<file path="src/rtl/v2_peak_detector.sv">
// ---------------------------------------------------------------------------
// v2_peak_detector
//
// Pulse-height analyser fed by the v2 trapezoidal shaping filter. It finds
// pulses that rise strictly above a signed threshold and measures each one:
// the peak amplitude, the timestamp of the peak sample and the number of
// samples above threshold. Each accepted pulse becomes one event on a
// valid/ready interface.
//
// Optional build macro: PEAK_PILEUP_REJECT_EN
//   defined   - flags pile-up: a pulse that falls and then rises again
//               while still above threshold sets ev_pileup.
//   undefined - no pile-up logic; ev_pileup is tied to 0.
//
// Ports:
//   clk          system clock
//   reset        asynchronous active-low reset
//   enable       detection enable; when low, any pulse in progress is dropped
//   filter_data  signed filter sample, one per clock
//   threshold    signed trigger level, sampled only while idle
//   ev_valid     event available
//   ev_ready     consumer accepts the event
//   ev_amplitude peak value of the pulse
//   ev_time      timestamp of the peak sample
//   ev_width     samples strictly above threshold (saturating)
//   ev_pileup    pile-up flag
//   lost_count   events dropped because the output was busy (saturating)
// ---------------------------------------------------------------------------
module v2_peak_detector #(
    parameter int SIZE_FILTER_DATA = 16,
    parameter int TS_WIDTH         = 32,
    parameter int WIDTH_BITS       = 8,
    parameter int MIN_WIDTH        = 2,
    parameter int HOLDOFF_LEN      = 8
) (
    input  logic                               clk,
    input  logic                               reset,
    input  logic                               enable,
    input  logic signed [SIZE_FILTER_DATA-1:0] filter_data,
    input  logic signed [SIZE_FILTER_DATA-1:0] threshold,
    output logic                               ev_valid,
    input  logic                               ev_ready,
    output logic signed [SIZE_FILTER_DATA-1:0] ev_amplitude,
    output logic        [TS_WIDTH-1:0]         ev_time,
    output logic        [WIDTH_BITS-1:0]       ev_width,
    output logic                               ev_pileup,
    output logic        [15:0]                 lost_count
);

    typedef enum logic [1:0] {
        ST_IDLE    = 2'd0,
        ST_RISE    = 2'd1,
        ST_REPORT  = 2'd2,
        ST_HOLDOFF = 2'd3
    } state_t;

    localparam int              HC_W    = (HOLDOFF_LEN > 1) ? $clog2(HOLDOFF_LEN) : 1;
    localparam logic [HC_W-1:0] HC_LAST = (HOLDOFF_LEN > 0) ? HC_W'(HOLDOFF_LEN - 1) : '0;
    // With no dead time a finished pulse goes straight back to idle.
    localparam state_t          ST_AFTER = (HOLDOFF_LEN == 0) ? ST_IDLE : ST_HOLDOFF;

    state_t                             state_r;
    logic        [TS_WIDTH-1:0]         ts_r;
    logic signed [SIZE_FILTER_DATA-1:0] x_r;
    logic        [TS_WIDTH-1:0]         x_ts_r;
    logic signed [SIZE_FILTER_DATA-1:0] thr_r;
    logic signed [SIZE_FILTER_DATA-1:0] peak_r;
    logic        [TS_WIDTH-1:0]         peak_ts_r;
    logic        [WIDTH_BITS-1:0]       width_r;
    logic        [HC_W-1:0]             hold_cnt_r;
`ifdef PEAK_PILEUP_REJECT_EN
    logic signed [SIZE_FILTER_DATA-1:0] x_prev_r;
    logic                               falling_r;
    logic                               pileup_r;
`endif

    // Input stage: register the sample together with the timestamp it arrived at.
    always_ff @(posedge clk or negedge reset) begin
        if (!reset) begin
            ts_r     <= '0;
            x_r      <= '0;
            x_ts_r   <= '0;
`ifdef PEAK_PILEUP_REJECT_EN
            x_prev_r <= '0;
`endif
        end else begin
            ts_r     <= ts_r + TS_WIDTH'(1);
            x_r      <= filter_data;
            x_ts_r   <= ts_r;
`ifdef PEAK_PILEUP_REJECT_EN
            x_prev_r <= x_r;
`endif
        end
    end

    // Pulse FSM, measurement registers and the registered event output.
    always_ff @(posedge clk or negedge reset) begin
        if (!reset) begin
            state_r      <= ST_IDLE;
            thr_r        <= '0;
            peak_r       <= '0;
            peak_ts_r    <= '0;
            width_r      <= '0;
            hold_cnt_r   <= '0;
            ev_valid     <= 1'b0;
            ev_amplitude <= '0;
            ev_time      <= '0;
            ev_width     <= '0;
            lost_count   <= 16'd0;
`ifdef PEAK_PILEUP_REJECT_EN
            falling_r    <= 1'b0;
            pileup_r     <= 1'b0;
            ev_pileup    <= 1'b0;
`endif
        end else begin
            // A pop clears valid; a REPORT on the same edge reloads it below.
            if (ev_valid && ev_ready) begin
                ev_valid <= 1'b0;
            end
            if (state_r == ST_IDLE) begin
                thr_r <= threshold;
            end
            if (!enable) begin
                state_r <= ST_IDLE;
            end else begin
                case (state_r)
                    ST_IDLE: begin
                        if (x_r > thr_r) begin
                            state_r   <= ST_RISE;
                            peak_r    <= x_r;
                            peak_ts_r <= x_ts_r;
                            width_r   <= WIDTH_BITS'(1);
`ifdef PEAK_PILEUP_REJECT_EN
                            falling_r <= 1'b0;
                            pileup_r  <= 1'b0;
`endif
                        end
                    end
                    ST_RISE: begin
                        if (x_r > thr_r) begin
                            if (width_r != '1) begin
                                width_r <= width_r + WIDTH_BITS'(1);
                            end
                            // Strictly greater: a tie keeps the earlier timestamp.
                            if (x_r > peak_r) begin
                                peak_r    <= x_r;
                                peak_ts_r <= x_ts_r;
                            end
`ifdef PEAK_PILEUP_REJECT_EN
                            if (x_r < x_prev_r) begin
                                falling_r <= 1'b1;
                            end else if (falling_r && (x_r > x_prev_r)) begin
                                pileup_r <= 1'b1;
                            end
`endif
                        end else if (width_r >= WIDTH_BITS'(MIN_WIDTH)) begin
                            state_r <= ST_REPORT;
                        end else begin
                            state_r    <= ST_AFTER;
                            hold_cnt_r <= '0;
                        end
                    end
                    ST_REPORT: begin
                        if (!ev_valid || ev_ready) begin
                            ev_valid     <= 1'b1;
                            ev_amplitude <= peak_r;
                            ev_time      <= peak_ts_r;
                            ev_width     <= width_r;
`ifdef PEAK_PILEUP_REJECT_EN
                            ev_pileup    <= pileup_r;
`endif
                        end else if (lost_count != 16'hFFFF) begin
                            lost_count <= lost_count + 16'd1;
                        end
                        state_r    <= ST_AFTER;
                        hold_cnt_r <= '0;
                    end
                    ST_HOLDOFF: begin
                        if (hold_cnt_r == HC_LAST) begin
                            state_r <= ST_IDLE;
                        end else begin
                            hold_cnt_r <= hold_cnt_r + HC_W'(1);
                        end
                    end
                    default: begin
                        state_r <= ST_IDLE;
                    end
                endcase
            end
        end
    end

`ifndef PEAK_PILEUP_REJECT_EN
    assign ev_pileup = 1'b0;
`endif

endmodule

</file>
<file path="config.mk">
export PLATFORM = asap7
export DESIGN_NAME = v2_peak_detector
export DESIGN_NICKNAME = d
export VERILOG_FILES = /design/src/rtl/v2_peak_detector.sv
export SDC_FILE = /design/constraint.sdc
export NUM_CORES = 1
export LEC_CHECK = 0
export BUFFER_PORTS_ARGS = -buffer_cell BUFx3_ASAP7_75t_R
export CORE_MARGIN = 1
export CORE_UTILIZATION = 54
export CORNER = WC
export CTS_CLUSTER_SIZE = 28
export DETAILED_ROUTE_END_ITERATION = 10
export HOLD_SLACK_MARGIN = 6.0
export MAX_ROUTING_LAYER = M5
export PLACE_DENSITY = 0.82
export SKIP_LAST_GASP = 1
export SLEW_MARGIN = 20
export SYNTH_ARGS = -nofsm -noshare
export SYNTH_HDL_FRONTEND = slang
export SYNTH_SLANG_ARGS = --single-unit
export TNS_END_PERCENT = 5
</file>
<file path="constraint.sdc">
# times in ps, capacitances in fF
create_clock -name clk -period 635 [get_ports clk]
set_input_delay 63.5 -clock clk [delete_from_list [all_inputs] [get_ports clk]]
set_output_delay 63.5 -clock clk [all_outputs]
set_load 3 [all_outputs]
</file>
; After elaboration in Yosys (flattened, before gate mapping)
; Cells that the tools add are included.
[op_classes]
addsub = 4
magnitude_cmp = 3
eq_ne = 16
n_mux = 26
bitwise_logic = 1
n_reduce_logical = 12
[ops]
columns = cell, count
row1 = two-way mux 32 bit, 3
row2 = case mux 32 bit (2 select lines), 1
row3 = two-way mux 16 bit, 3
row4 = adder 32 x 1 -> 32 bit (second input constant), 1
row5 = greater-than comparator 16 bit, 2
row6 = case mux 16 bit (2 select lines), 1
row7 = two-way mux 8 bit, 3
row8 = adder 16 x 1 -> 16 bit (second input constant), 1
row9 = != test 16 bit (second input constant), 1
row10 = case mux 8 bit (2 select lines), 1
row11 = AND reduction 5 bit, 3
row12 = != test 2 bit (second input constant), 6
row13 = two-way mux 3 bit, 3
row14 = case mux 3 bit (3 select lines), 1
row15 = adder 8 x 1 -> 8 bit (second input constant), 1
row16 = >= comparator 8 x 2 -> 1 bit (second input constant), 1
row17 = two-way mux 2 bit, 4
row18 = != test 8 bit (second input constant), 1
row19 = case mux 2 bit (4 select lines), 1
row20 = != test 3 bit (second input constant), 2
row21 = AND reduction 3 bit, 2
row22 = two-way mux 1 bit, 5
row23 = == test 2 bit (second input constant), 2
row24 = AND reduction 4 bit, 1
row25 = other kinds (12), 12
[totals]
ff_bits = 230
input_bits = 36
out_inout_bits = 74

; Longest topological paths before layout
; Gate-level depths: netlist (run 1).
[depth]
ltp_word = 5
mapped_depth = 10
depth_no_buf = 7

; Worst setup path before layout (run 1)
; No wires, ideal clock.
[synth_timing]
path_type = register to register
startpoint = reg x_r[7]
endpoint = reg peak_r[4]
setup_time_ps = 41.3
t_arrival_ps = 573.4
setup_slack_ps = 20.3
stages_incl_launch_ff = 11
path_cell_list = DFFASRHQNx1 -> XOR2x2 -> OR4x1 -> OR3x1 -> AO221x1 -> AO21x1 -> OR3x1 -> BUFx2 -> BUFx3 -> BUFx3 -> AOI22x1
[synth_via]
elab_chain_cells = 3
word_cells_on_any_way = 6
classes_between = 2 x order compare / 3 x eq/ne / 1 x reduce/logical
[synth_rtl]
columns = element, line_no
row1 = "start, declared", 64  ; logic signed [SIZE_FILTER_DATA-1:0] x_r;
row2 = "start signal, assigned", 88  ; x_r <= filter_data;
row3 = "greater-than comparator 16 bit, on equally long branches", "145, 128, 140"
row4 = != test 2 bit (no line) / != test 2 x 1 -> 1 bit (equally long branches), -
row5 = AND reduction 5 bit (no line) (*), -
row6 = "end signal, assigned", 130  ; peak_r <= x_r;
row7 = "end signal, assigned", 146  ; peak_r <= x_r;
row8 = "end, declared", 67  ; logic signed [SIZE_FILTER_DATA-1:0] peak_r;
; Mark *: on every way between the ends. The rest lies on a longest branch, timed or not.
; A chain may end at the register's enable or synchronous reset.

; Worst setup path in the final report (run 1)
[layout_timing]
startpoint = reg thr_r[9]
endpoint = reg peak_ts_r[5]
[layout_via]
elab_chain_cells = 3
word_cells_on_any_way = 4
classes_between = 1 x order compare / 2 x eq/ne / 1 x reduce/logical
[layout_rtl]
columns = element, line_no
row1 = "start, declared", 66  ; logic signed [SIZE_FILTER_DATA-1:0] thr_r;
row2 = "start signal, assigned", 121  ; thr_r <= threshold;
row3 = greater-than comparator 16 bit (*), "128, 140"
row4 = != test 2 bit (no line) / != test 2 x 1 -> 1 bit (equally long branches), -
row5 = AND reduction 5 bit (no line) (*), -
row6 = "end signal, assigned", 131  ; peak_ts_r <= x_ts_r;
row7 = "end signal, assigned", 147  ; peak_ts_r <= x_ts_r;
row8 = "end, declared", 68  ; logic [TS_WIDTH-1:0] peak_ts_r;
; Marks and branches as above.

==> tab_implementation.tex, run 1 <==
\begin{tabular}{lr}
\hline
Metric & Value \\
\hline
\multicolumn{2}{l}{\textbf{Global routing}} \\
\quad Grt total ovfl & 0 \\
\quad Total global-route track usage & 0.122 \\
\quad Global-route wire length before repair & 4360 um \\
\quad Largest net degree at the start of global routing & 93 \\
\quad Vias in the first global route & 9,271 \\
\multicolumn{2}{l}{\textbf{Placement}} \\
\quad Post-Place Worst Slack & 38.3 ps \\
\quad Placer's final routability congestion estimate & 0.632 \\
\quad Detailed-placement wirelength estimate & 1780 um \\
\quad Quantity of I/O buffers inserted on ports & 108 \\
\multicolumn{2}{l}{\textbf{Floorplanning}} \\
\quad Horizontal extent of the die & 18.8 um \\
\quad Initial standard-cell utilization of the core & 0.552 \\
\quad Area of the die & 353 um\^{}2 \\
\quad \# IOs & 110 \\
\quad Number of placement rows & 61 \\
\quad Die H & 18.8 um \\
\quad Area of the core region & 276 um\^{}2 \\
\multicolumn{2}{l}{\textbf{Detailed routing}} \\
\quad Detailed-route via count & 9,824 \\
\quad Pre-antenna DRT Iters & 5 \\
\quad Length of routed M3 wiring & 1400 um \\
\quad Per-cell via count in the routed design & 6.40 \\
\quad Detail Route M4 WL & 216 um \\
\quad Antenna Nets Post-Route & 0 \\
\quad Drt first-iter violations & 295 \\
\quad M2 wire length & 937 um \\
\quad Wire length reported by the detailed router & 2640 um \\
\quad Routed wire per std cell & 1.72 um \\
\quad Residual DRC & 0 \\
\multicolumn{2}{l}{\textbf{Logic synthesis}} \\
\quad Top post-synthesis cells by count & DFFASRHQNx1\_ASAP7\_75t\_R (230), INVx1\_ASAP7\_75t\_R (138), AND2x2\_ASAP7\_75t\_R (72) \\
\quad Most common flop cell mapped by yosys & DFFASRHQNx1\_ASAP7\_75t\_R \\
\quad Flop and latch count out of synthesis & 230 \\
\quad Share of flip-flops with an asynchronous set or reset after synthesis & 1.00 \\
\quad Yosys top cell area share & 0.573 \\
\quad Cells taking the most area after synthesis & DFFASRHQNx1\_ASAP7\_75t\_R (57\%), AOI22x1\_ASAP7\_75t\_R (5.0\%), XNOR2x2\_ASAP7\_75t\_R (4.4\%), AND2x2\_ASAP7\_75t\_R (4.1\%), OA21x2\_ASAP7\_75t\_R (4.1\%) \\
\quad Register area share after synthesis & 0.573 \\
\quad Most common cell in the netlist & DFFASRHQNx1\_ASAP7\_75t\_R \\
\quad Number of instances in the synthesized netlist & 921 \\
\quad Synth warn & 1 \\
\quad Number of distinct library cells after synthesis & 37 \\
\quad Mean instance size in the synthesized netlist & 0.165 um\^{}2 \\
\quad Synthesized area & 152 um\^{}2 \\
\quad Cell taking the most area after synthesis & DFFASRHQNx1\_ASAP7\_75t\_R \\
\multicolumn{2}{l}{\textbf{Worst setup path}} \\
\quad Element type at the critical path start & register \\
\quad Launching instance or port of the critical path & thr\_r[9]\$\_DFFE\_PN0P\_ \\
\quad Ordered list of cells on the worst path & XOR2x2 > OR4x1 > OR3x1 > AO221x1 > AO21x1 > OR3x1 > BUFx5 > AOI22x1 \\
\quad Required @ worst endpoint & 738 ps \\
\quad Sort of element at the end of the critical path & register \\
\quad Critical path's slowest cell & DFFASRHQNx1\_ASAP7\_75t\_R \\
\quad Register-to-Register Path Depth & 8 \\
\quad Reg-to-reg startpoint & thr\_r[9]\$\_DFFE\_PN0P\_ \\
\quad Startpoint-to-endpoint class of the critical path & reg -> reg \\
\quad Cell seen most often among critical-path stages & OR3x1\_ASAP7\_75t\_R \\
\quad Critical path's largest stage delay & 118 ps \\
\quad Highest net fanout along the worst path & 26 \\
\quad FF-to-FF setup slack & 22 ps \\
\quad Arrival time of the worst setup path & 715 ps \\
\quad Worst flop-to-flop path endpoint & peak\_ts\_r[5]\$\_DFFE\_PN0P\_ \\
\quad Critical Path Sink & peak\_ts\_r[5]\$\_DFFE\_PN0P\_ \\
\multicolumn{2}{l}{\textbf{Worst hold path}} \\
\quad Worst min-delay path class & in -> async \\
\multicolumn{2}{l}{\textbf{Timing}} \\
\quad Min Tclk post-route & 613 ps \\
\quad Setup violations, final & 0 \\
\quad FMAX & 1.63 GHz \\
\quad Headroom to the max-slew limit & 0.262 \\
\quad Max-slew violation count & 0 \\
\quad Actual transition at the worst max-transition pin & 236 ps \\
\quad Post-route fraction of the period consumed by the critical path & 0.965 \\
\quad Setup slack of the critical path after layout & 22.3 ps \\
\quad Unrepaired setup endpoints after global routing & false \\
\quad Hold violation total from the final report & 0 \\
\quad Final setup skew & 11.8 ps \\
\quad Fin Setup TNS & 0 ps \\
\multicolumn{2}{l}{\textbf{Clocking}} \\
\quad Cell at the root of the clock tree & BUFx4\_ASAP7\_75t\_R \\
\quad TritonCTS clock tree & built \\
\quad Clk pin slew, worst setup/hold paths & 23 ps \\
\quad Setup Fix Bufs, Post-CTS & 0 \\
\quad Clock H-tree levels & 1 \\
\quad TritonCTS buffer count & 29 \\
\quad Worst-Skew Late Latency & 146 ps \\
\quad Total number of clock tree sinks & 230 \\
\quad Bufs on Longest Clock Path & 3 \\
\multicolumn{2}{l}{\textbf{Status}} \\
\quad Result of the run & completed \\
\multicolumn{2}{l}{\textbf{Flow run}} \\
\quad Number of max-cap violations & 0 \\
\multicolumn{2}{l}{\textbf{Cells and area}} \\
\quad Area used by multi-input combinational logic & 55.8 um\^{}2 \\
\quad Net total in the final layout & 1,426 \\
\quad Seq. cell area & 87.2 um\^{}2 \\
\quad Layout Area Growth over Synthesis & 25.9\% \\
\quad Fill cells & 1,314 \\
\quad Fraction of final layout cells with drive strength greater than 1 & 0.374 \\
\quad Diodes inserted & 0 \\
\multicolumn{2}{l}{\textbf{Power and ir drop}} \\
\quad Worst IR drop on VDD & 0.00285 V \\
\quad Total power of the final layout & 1.36 mW \\
\quad Pwr dens & 7080 nW/um\^{}2 \\
\quad Static leakage & 1820 nW \\
\hline
\end{tabular}
==> registers in the layout, indices dropped and copies added, names as in the netlist <==
name / flops
x_r: 16
ts_r: 32
ev_width: 8
ev_valid: 1
state_r: 2
ev_amplitude: 16
ev_time: 32
width_r: 8
hold_cnt_r: 3
lost_count: 16
thr_r: 16
peak_r: 16
peak_ts_r: 32
x_ts_r: 32
==> repair_timing <==
item / 4_1_cts / 5_1_grt
endpoints found under the setup margin: 0 / 0
hold buffers: 119 / 1
endpoints found under the hold margin: 133 / 4
==> placed cells by master, fill, tap and decap left out, types with 3 or more instances in the layout <==
| master | count |
|---|---|
| AND2x2_ASAP7_75t_R | 72 |
| AND3x1_ASAP7_75t_R | 6 |
| AND4x1_ASAP7_75t_R | 3 |
| AO21x1_ASAP7_75t_R | 29 |
| AO221x1_ASAP7_75t_R | 6 |
| AO22x1_ASAP7_75t_R | 6 |
| AO32x1_ASAP7_75t_R | 3 |
| AOI21x1_ASAP7_75t_R | 4 |
| AOI22x1_ASAP7_75t_R | 52 |
| BUFx10_ASAP7_75t_R | 8 |
| BUFx2_ASAP7_75t_R | 136 |
| BUFx3_ASAP7_75t_R | 110 |
| BUFx4_ASAP7_75t_R | 3 |
| BUFx5_ASAP7_75t_R | 4 |
| BUFx8_ASAP7_75t_R | 36 |
| DFFASRHQNx1_ASAP7_75t_R | 230 |
| INVx1_ASAP7_75t_R | 138 |
| INVx3_ASAP7_75t_R | 4 |
| NAND2x1_ASAP7_75t_R | 67 |
| NOR2x1_ASAP7_75t_R | 28 |
| OA211x2_ASAP7_75t_R | 13 |
| OA21x2_ASAP7_75t_R | 61 |
| OAI21x1_ASAP7_75t_R | 17 |
| OAI22x1_ASAP7_75t_R | 7 |
| OR2x2_ASAP7_75t_R | 20 |
| OR3x1_ASAP7_75t_R | 36 |
| OR4x1_ASAP7_75t_R | 11 |
| OR5x1_ASAP7_75t_R | 5 |
| TIEHIx1_ASAP7_75t_R | 230 |
| XNOR2x2_ASAP7_75t_R | 42 |
| XOR2x2_ASAP7_75t_R | 11 |
==> worst max-delay path: cells and delay by family, from the launching register on <==
family / cells / cell delay (ps)
flip-flops: 1 / 118
AND/OR/NAND/NOR: 3 / 169
AO/OA/AOI/OAI: 3 / 139
XOR/XNOR: 1 / 56
buffers and inverters: 1 / 68
==> per-stage QoR <==
step | hold WS [ps] | instance area, um^2 | util | std cells
3_3_place_gp | 68.1 | 174 | 0.632 | 1361
6_report | 10.2 | 192 | 0.695 | 1535
2_1_floorplan | 35.3 | 162 | - | 1150
5_1_grt | 7.82 | 192 | 0.695 | 1535
4_1_cts | 8.40 | 191 | 0.695 | 1534
3_5_place_dp | 68.2 | 174 | 0.632 | 1361
==> metal layers <==
layer / track usage / part of all wire
M6: - / 0
M3: 0.202 / 0.53
M4: 0.0197 / 0.082
M2: 0.211 / 0.35
M7: - / 0
M5: 0.0233 / 0.036
==> worst min path at each step <==
stage                          startpoint                           to  slack [ps]  cells past startpoint
final                               reset  ev_amplitude[4]$_DFFE_PN0P_          10                      4
after global routing                reset         x_ts_r[26]$_DFF_PN0_           8                      4
after CTS                          enable       state_r[1]$_DFFE_PN0P_           8                      4
after detailed placement  filter_data[13]            x_r[13]$_DFF_PN0_          68                      1
after global placement    filter_data[15]            x_r[15]$_DFF_PN0_          68                      1
after floorplan                     reset  ev_amplitude[0]$_DFFE_PN0P_          35                      0
==> cells by family after synthesis <==
logic type	share of synthesized area
AOI/OAI and AO/OA	0.161
xor gates and xnor gates	0.0570
adders and majority gates	0.00173
buffers and inverters	0.0591
DFF	0.573
other	0.000575
and+or+nand+nor	0.148
==> area by class of cell <==
class | count | share of cell area
Sequential cell | 230 | 0.455
Multi-Input combinational cell | 511 | 0.292
Timing Repair Buffer | 249 | 0.106
Tie cell | 231 | 0.0527
Clock buffer | 50 | 0.0429
Inverter | 138 | 0.0315
Tap cell | 122 | 0.0186
Clock inverter | 4 | 0.00152
==> power by group <==
part	total (mW)	switching, mW	internal (mW)	leakage (nW)
clock	0.314	0.118	0.196	159
combinational	0.537	0.268	0.268	1130
sequential	0.506	0.0744	0.431	537
total	1.36	0.460	0.895	1820
(Power assumes the default switching activity.)
==> run 2: changes to the inputs <==
--- a/config.mk
+++ b/config.mk
@@ -7,13 +7,14 @@
 export LEC_CHECK = 0
 export BUFFER_PORTS_ARGS = -buffer_cell BUFx3_ASAP7_75t_R
 export CORE_MARGIN = 1
-export CORE_UTILIZATION = 54
+export CORE_UTILIZATION = 50
 export CORNER = WC
 export CTS_CLUSTER_SIZE = 28
 export DETAILED_ROUTE_END_ITERATION = 10
 export HOLD_SLACK_MARGIN = 6.0
 export MAX_ROUTING_LAYER = M5
-export PLACE_DENSITY = 0.82
+export PLACE_DENSITY = 0.77
+export SKIP_CTS_REPAIR_TIMING = 1
 export SKIP_LAST_GASP = 1
 export SLEW_MARGIN = 20
 export SYNTH_ARGS = -nofsm -noshare
==> run 2 against run 1 <==
Against the previous run:
- combinational power hardly changed
- sequential cell count unchanged
- first-iteration DRC count fell by 15%
- worst setup slack better by 1.9 ps
- wire length shrank 0.72%
- die area is 7.1% higher
- clock skew increased by 1.4 ps
- global-route usage fell by 1.9 points
- cell area about the same
- via count is 1.2% lower
- critical path type unchanged
- critical endpoint is now peak_ts_r[31]$_DFFE_PN0P_
- largest cell class unchanged
==> tab_implementation.tex, run 2 (synthesis results as in run 1) <==
\begin{tabular}{lr}
\hline
Metric & Value \\
\hline
\multicolumn{2}{l}{\textbf{Placement}} \\
\quad Placed Instance Area & 175 um\^{}2 \\
\quad Number of instances in the placed design & 1,372 \\
\quad Placer's final routability congestion estimate & 0.620 \\
\quad Detailed-placement wirelength estimate & 1800 um \\
\quad Quantity of I/O buffers inserted on ports & 108 \\
\multicolumn{2}{l}{\textbf{Worst setup path}} \\
\quad Sort of element at the end of the critical path & register \\
\quad FF-to-FF setup slack & 24 ps \\
\quad Highest net fanout along the worst path & 26 \\
\quad Reg-to-reg startpoint & thr\_r[8]\$\_DFFE\_PN0P\_ \\
\quad Startpoint-to-endpoint class of the critical path & reg -> reg \\
\quad Arrival time of the worst setup path & 713 ps \\
\quad Element type at the critical path start & register \\
\quad Worst flop-to-flop path endpoint & peak\_ts\_r[31]\$\_DFFE\_PN0P\_ \\
\quad Required @ worst endpoint & 737 ps \\
\quad Register-to-Register Path Depth & 8 \\
\multicolumn{2}{l}{\textbf{Global routing}} \\
\quad Largest net degree at the start of global routing & 88 \\
\quad Total global-route track usage & 0.103 \\
\quad Grt total ovfl & 0 \\
\quad Global-route wire length before repair & 4070 um \\
\quad Vias in the first global route & 8,632 \\
\multicolumn{2}{l}{\textbf{Power and ir drop}} \\
\quad Worst IR drop on VDD & 0.00245 V \\
\quad Pwr dens & 6990 nW/um\^{}2 \\
\quad Static leakage & 1830 nW \\
\multicolumn{2}{l}{\textbf{Timing}} \\
\quad Final setup skew & 13.2 ps \\
\quad Min Tclk post-route & 611 ps \\
\quad Unrepaired setup endpoints after global routing & false \\
\quad Fin Setup TNS & 0 ps \\
\quad Post-route fraction of the period consumed by the critical path & 0.962 \\
\quad Worst slack on hold paths & 18.6 ps \\
\quad FMAX & 1.64 GHz \\
\quad Max-slew violation count & 0 \\
\quad Hold violation total from the final report & 0 \\
\quad Headroom to the max-slew limit & 0.264 \\
\quad Setup violations, final & 0 \\
\quad Actual transition at the worst max-transition pin & 235 ps \\
\multicolumn{2}{l}{\textbf{Floorplanning}} \\
\quad Die H & 19.4 um \\
\quad Number of placement rows & 64 \\
\quad Horizontal extent of the die & 19.4 um \\
\quad Area of the core region & 300 um\^{}2 \\
\quad \# IOs & 110 \\
\quad Area of the die & 378 um\^{}2 \\
\quad Initial standard-cell utilization of the core & 0.506 \\
\multicolumn{2}{l}{\textbf{Worst hold path}} \\
\quad Worst min-delay path class & in -> reg \\
\quad Hold Crit Start & filter\_data[5] \\
\quad Number of stages on the worst hold path & 5 \\
\quad Endpoint with the worst hold slack & x\_r[5]\$\_DFF\_PN0\_ \\
\multicolumn{2}{l}{\textbf{Clocking}} \\
\quad Clock H-tree levels & 1 \\
\quad TritonCTS buffer count & 28 \\
\quad Clk pin slew, worst setup/hold paths & 24 ps \\
\quad Bufs on Longest Clock Path & 3 \\
\quad TritonCTS clock tree & built \\
\quad Cell at the root of the clock tree & BUFx4\_ASAP7\_75t\_R \\
\quad Worst-Skew Late Latency & 146 ps \\
\quad Total number of clock tree sinks & 230 \\
\multicolumn{2}{l}{\textbf{Detailed routing}} \\
\quad Top Metal Used & M5 \\
\quad Length of routed M3 wiring & 1360 um \\
\quad Pre-antenna DRT Iters & 4 \\
\quad Wire length reported by the detailed router & 2620 um \\
\quad Residual DRC & 0 \\
\quad M2 wire length & 970 um \\
\quad Drt first-iter violations & 250 \\
\quad Routed wire per std cell & 1.70 um \\
\quad Detail Route M4 WL & 194 um \\
\quad Detailed-route via count & 9,709 \\
\quad Per-cell via count in the routed design & 6.28 \\
\quad Antenna Nets Post-Route & 0 \\
\multicolumn{2}{l}{\textbf{Cells and area}} \\
\quad Finished Layout Cells & 1,546 \\
\quad Diodes inserted & 0 \\
\quad Utilization of the core after routing & 0.638 \\
\quad Fraction of final layout cells with drive strength greater than 1 & 0.376 \\
\quad Net total in the final layout & 1,432 \\
\quad Most frequent cells in the layout & DFFASRHQNx1\_ASAP7\_75t\_R (230), TIEHIx1\_ASAP7\_75t\_R (230), BUFx2\_ASAP7\_75t\_R (150) \\
\quad Total non-filler cell area in the finished layout & 192 um\^{}2 \\
\quad Layout Area Growth over Synthesis & 26.0\% \\
\multicolumn{2}{l}{\textbf{Flow run}} \\
\quad Number of max-cap violations & 0 \\
\multicolumn{2}{l}{\textbf{Status}} \\
\quad Result of the run & completed \\
\hline
\end{tabular}
[run 2: where the power goes]
group | switching (mW) | total (mW) | internal (mW) | leakage (nW)
clock | 0.116 | 0.297 | 0.181 | 147
sequential | 0.0756 | 0.507 | 0.431 | 537
combinational | 0.267 | 0.536 | 0.268 | 1140
total | 0.458 | 1.34 | 0.881 | 1830
[run 2: worst max-delay path by stage]
stage	from	slack [ps]	endpoint	cells past startpoint
2_1_floorplan	x_r[7]$_DFF_PN0_	20	peak_r[4]$_DFFE_PN0P_	10
3_3_place_gp	thr_r[10]$_DFFE_PN0P_	54	peak_ts_r[19]$_DFFE_PN0P_	8
3_5_place_dp	thr_r[14]$_DFFE_PN0P_	43	peak_r[6]$_DFFE_PN0P_	8
4_1_cts	thr_r[14]$_DFFE_PN0P_	35	peak_r[4]$_DFFE_PN0P_	8
5_1_grt	thr_r[14]$_DFFE_PN0P_	13	peak_ts_r[6]$_DFFE_PN0P_	8
6_report	thr_r[8]$_DFFE_PN0P_	24	peak_ts_r[31]$_DFFE_PN0P_	8
[run 2: layer usage]
| layer | up-vias | global-route usage |
|---|---|---|
| M5 | 0 | 0.0196 |
| M7 | - | - |
| M1 | 3724 | - |
| M6 | 0 | - |
| M2 | 5417 | 0.191 |
| M3 | 467 | 0.162 |
| M4 | 101 | 0.0147 |
[run 2: layout make-up]
cell class                      instances  area [um^2]
Fill cell                            1524          109
Multi-Input combinational cell        511         55.8
Clock inverter                          2        0.160
Timing Repair Buffer                  256         20.9
Clock buffer                           50         7.74
Tap cell                              128         3.73
Tie cell                              231         10.1
Inverter                              138         6.04
Sequential cell                       230         87.2
[run 2: through the flow]
step | setup WS, ps | power, mW
after CTS | 35.0 | 1.32
final | 24.1 | 1.34
after global routing | 12.7 | 1.39
after detailed placement | 42.9 | 1.03
after global placement | 54.2 | 1.02
after floorplan | 20.3 | 0.908
[run 2: worst max-delay path, cell delays in order, from the launching register on]
cell	delay, ps
DFFASRHQNx1_ASAP7_75t_R	113
XOR2x2_ASAP7_75t_R	55
OR4x1_ASAP7_75t_R	70
OR3x1_ASAP7_75t_R	48
AO221x1_ASAP7_75t_R	57
AO21x1_ASAP7_75t_R	48
OR3x1_ASAP7_75t_R	64
BUFx6f_ASAP7_75t_R	52
AOI22x1_ASAP7_75t_R	35
==> run 3: changes to the inputs <==
--- a/config.mk
+++ b/config.mk
@@ -5,12 +5,14 @@
 export SDC_FILE = /design/constraint.sdc
 export NUM_CORES = 1
 export LEC_CHECK = 0
+export ABC_AREA = 1
 export BUFFER_PORTS_ARGS = -buffer_cell BUFx3_ASAP7_75t_R
 export CORE_MARGIN = 1
 export CORE_UTILIZATION = 50
 export CORNER = WC
 export CTS_CLUSTER_SIZE = 28
 export DETAILED_ROUTE_END_ITERATION = 10
+export GPL_TIMING_DRIVEN = 0
 export HOLD_SLACK_MARGIN = 6.0
 export MAX_ROUTING_LAYER = M5
 export PLACE_DENSITY = 0.77
==> run 3 against run 2 <==
Against the previous run:
- non-clock buffer count is 32 higher
- combinational power is 12% higher
- highest routed layer unchanged
- critical endpoint is now peak_r[4]$_DFFE_PN0P_
- fmax is 0.14% lower
==> tab_implementation.tex, run 3 <==
\begin{tabular}{lr}
\hline
Metric & Value \\
\hline
\multicolumn{2}{l}{\textbf{Status}} \\
\quad Result of the run & completed \\
\multicolumn{2}{l}{\textbf{Timing}} \\
\quad Hold violation total from the final report & 0 \\
\quad Setup slack of the critical path after layout & 23.3 ps \\
\quad Post-route fraction of the period consumed by the critical path & 0.963 \\
\quad Headroom to the max-slew limit & 0.385 \\
\quad Max-slew violation count & 0 \\
\quad Fin Setup TNS & 0 ps \\
\quad Unrepaired setup endpoints after global routing & false \\
\quad Min Tclk post-route & 612 ps \\
\quad Final setup skew & 12.1 ps \\
\quad Setup violations, final & 0 \\
\quad Worst slack on hold paths & 18.0 ps \\
\quad FMAX & 1.63 GHz \\
\quad Actual transition at the worst max-transition pin & 197 ps \\
\multicolumn{2}{l}{\textbf{Global routing}} \\
\quad Global-route wire length before repair & 5130 um \\
\quad Grt total ovfl & 0 \\
\quad Total global-route track usage & 0.116 \\
\quad Vias in the first global route & 10,600 \\
\quad Largest net degree at the start of global routing & 79 \\
\multicolumn{2}{l}{\textbf{Cells and area}} \\
\quad Most common cell after layout, fill and taps aside & INVx1\_ASAP7\_75t\_R \\
\quad Layout Area Growth over Synthesis & 23.7\% \\
\quad Most frequent cells in the layout & INVx1\_ASAP7\_75t\_R (253), DFFASRHQNx1\_ASAP7\_75t\_R (230), TIEHIx1\_ASAP7\_75t\_R (230) \\
\quad Net total in the final layout & 1,764 \\
\quad Utilization of the core after routing & 0.628 \\
\quad Fraction of final layout cells with drive strength greater than 1 & 0.262 \\
\quad Finished Layout Cells & 1,885 \\
\quad Total non-filler cell area in the finished layout & 220 um\^{}2 \\
\quad Diodes inserted & 0 \\
\multicolumn{2}{l}{\textbf{Power and ir drop}} \\
\quad Worst IR drop on VDD & 0.00225 V \\
\quad Pwr dens & 5910 nW/um\^{}2 \\
\quad Static leakage & 2160 nW \\
\quad Total power of the final layout & 1.30 mW \\
\multicolumn{2}{l}{\textbf{Detailed routing}} \\
\quad Drt first-iter violations & 240 \\
\quad Detailed-route via count & 11,500 \\
\quad Routed wire per std cell & 1.75 um \\
\quad Wire length reported by the detailed router & 3290 um \\
\quad Per-cell via count in the routed design & 6.10 \\
\quad Pre-antenna DRT Iters & 3 \\
\quad Antenna Nets Post-Route & 0 \\
\quad Residual DRC & 0 \\
\multicolumn{2}{l}{\textbf{Worst setup path}} \\
\quad Startpoint-to-endpoint class of the critical path & reg -> reg \\
\quad CP bufs+invs & 4 \\
\quad Cell seen most often among critical-path stages & OAI21x1\_ASAP7\_75t\_R \\
\quad Critical path's slowest cell & DFFASRHQNx1\_ASAP7\_75t\_R \\
\quad Highest net fanout along the worst path & 10 \\
\quad Largest delay contributor family on the critical path & buffers and inverters \\
\quad Sort of element at the end of the critical path & register \\
\quad Element type at the critical path start & register \\
\quad Ordered list of cells on the worst path & INVx1 > NAND2x1 > OA21x2 > NOR2x1 > NOR2x1 > OAI21x1 > INVx1 > OAI21x1 > AOI21x1 > BUFx3 > BUFx2 > OAI21x1 > NAND2x2 \\
\quad FF-to-FF setup slack & 23 ps \\
\quad Arrival time of the worst setup path & 729 ps \\
\quad Required @ worst endpoint & 752 ps \\
\quad Critical path's largest stage delay & 123 ps \\
\multicolumn{2}{l}{\textbf{Logic synthesis}} \\
\quad Synthesized area & 178 um\^{}2 \\
\quad Number of distinct library cells after synthesis & 34 \\
\quad Number of instances in the synthesized netlist & 1,225 \\
\quad Most common flop cell mapped by yosys & DFFASRHQNx1\_ASAP7\_75t\_R \\
\quad Cell taking the most area after synthesis & DFFASRHQNx1\_ASAP7\_75t\_R \\
\quad Cells taking the most area after synthesis & DFFASRHQNx1\_ASAP7\_75t\_R (49\%), NOR2x1\_ASAP7\_75t\_R (7.0\%), INVx1\_ASAP7\_75t\_R (6.2\%), NAND2x1\_ASAP7\_75t\_R (6.0\%), NAND3x1\_ASAP7\_75t\_R (5.3\%) \\
\quad Register area share after synthesis & 0.489 \\
\quad Yosys top cell area share & 0.489 \\
\quad Share of flip-flops with an asynchronous set or reset after synthesis & 1.00 \\
\quad Synth warn & 1 \\
\quad Mean instance size in the synthesized netlist & 0.145 um\^{}2 \\
\quad Flop and latch count out of synthesis & 230 \\
\quad Top post-synthesis cells by count & INVx1\_ASAP7\_75t\_R (253), DFFASRHQNx1\_ASAP7\_75t\_R (230), NOR2x1\_ASAP7\_75t\_R (142) \\
\quad Most common cell in the netlist & INVx1\_ASAP7\_75t\_R \\
\multicolumn{2}{l}{\textbf{Placement}} \\
\quad Quantity of I/O buffers inserted on ports & 108 \\
\quad Number of instances in the placed design & 1,703 \\
\quad Placed Instance Area & 203 um\^{}2 \\
\quad Post-Place Worst Slack & 26.3 ps \\
\quad Placer's final routability congestion estimate & 0.647 \\
\quad Detailed-placement wirelength estimate & 2300 um \\
\multicolumn{2}{l}{\textbf{Floorplanning}} \\
\quad Initial standard-cell utilization of the core & 0.508 \\
\quad \# IOs & 110 \\
\quad Horizontal extent of the die & 20.9 um \\
\quad Number of placement rows & 69 \\
\quad Die H & 20.9 um \\
\quad Area of the core region & 351 um\^{}2 \\
\quad Area of the die & 436 um\^{}2 \\
\multicolumn{2}{l}{\textbf{Clocking}} \\
\quad Total number of clock tree sinks & 230 \\
\quad Clock H-tree levels & 1 \\
\quad Worst-Skew Late Latency & 150 ps \\
\quad Bufs on Longest Clock Path & 3 \\
\quad Clk pin slew, worst setup/hold paths & 23 ps \\
\quad TritonCTS clock tree & built \\
\quad Cell at the root of the clock tree & BUFx4\_ASAP7\_75t\_R \\
\quad TritonCTS buffer count & 29 \\
\multicolumn{2}{l}{\textbf{Flow run}} \\
\quad Number of max-cap violations & 0 \\
\multicolumn{2}{l}{\textbf{Worst hold path}} \\
\quad Worst min-delay path class & in -> reg \\
\hline
\end{tabular}
## run 3: path summary, 6_finish.rpt
path,from,to,cells after the start
max reg2reg,x_r[13]$_DFF_PN0_,peak_r[4]$_DFFE_PN0P_,13
max in group asynchronous,reset,x_ts_r[8]$_DFF_PN0_,8
min in group asynchronous,reset,ev_amplitude[9]$_DFFE_PN0P_,6
min reg2reg,ts_r[30]$_DFF_PN0_,x_ts_r[30]$_DFF_PN0_,1
max,x_r[13]$_DFF_PN0_,peak_r[4]$_DFFE_PN0P_,13
min,filter_data[12],x_r[12]$_DFF_PN0_,5
## run 3: where the power goes
part / switching [mW] / total (mW) / internal, mW
registers: 0.0626 / 0.413 / 0.350
clock network: 0.118 / 0.289 / 0.171
logic: 0.341 / 0.602 / 0.260
## run 3: final cells by class
class	instances	area (um^2)
buffer	45	4.32
clock inverter	4	0.292
multi-input combinational	693	75.5
sequential	230	87.2
clock buffer	46	7.28
timing repair buffer	243	20.6
inverter	255	11.2
tie	231	10.1
tap	138	4.02
fill	1772	131
## run 3: tightest hold or removal path: stages
cell	delay, ps
BUFx2_ASAP7_75t_R	23
BUFx2_ASAP7_75t_R	26
BUFx2_ASAP7_75t_R	26
BUFx3_ASAP7_75t_R	24
BUFx2_ASAP7_75t_R	26
## run 3: layer usage
layer	track usage	vias to the layer above	routed length, um
M2	0.213	6374	1240
M3	0.183	537	1690
M6	-	0	0
M5	0.0191	0	94
M1	-	4496	-
M4	0.0195	97	267
M7	-	-	0
## run 3: cell families (layout without fill, tap and decap cells)
family          count (synthesis)  in the layout  synth area share
simple gates                  412            412             0.234
buf+inv                       300            593            0.0869
flops                         230            230             0.489
compound gates                206            206             0.122
xor+xnor                       72             72            0.0652
fa+ha+maj                       3              3           0.00221
other cells                     2            231          0.000491
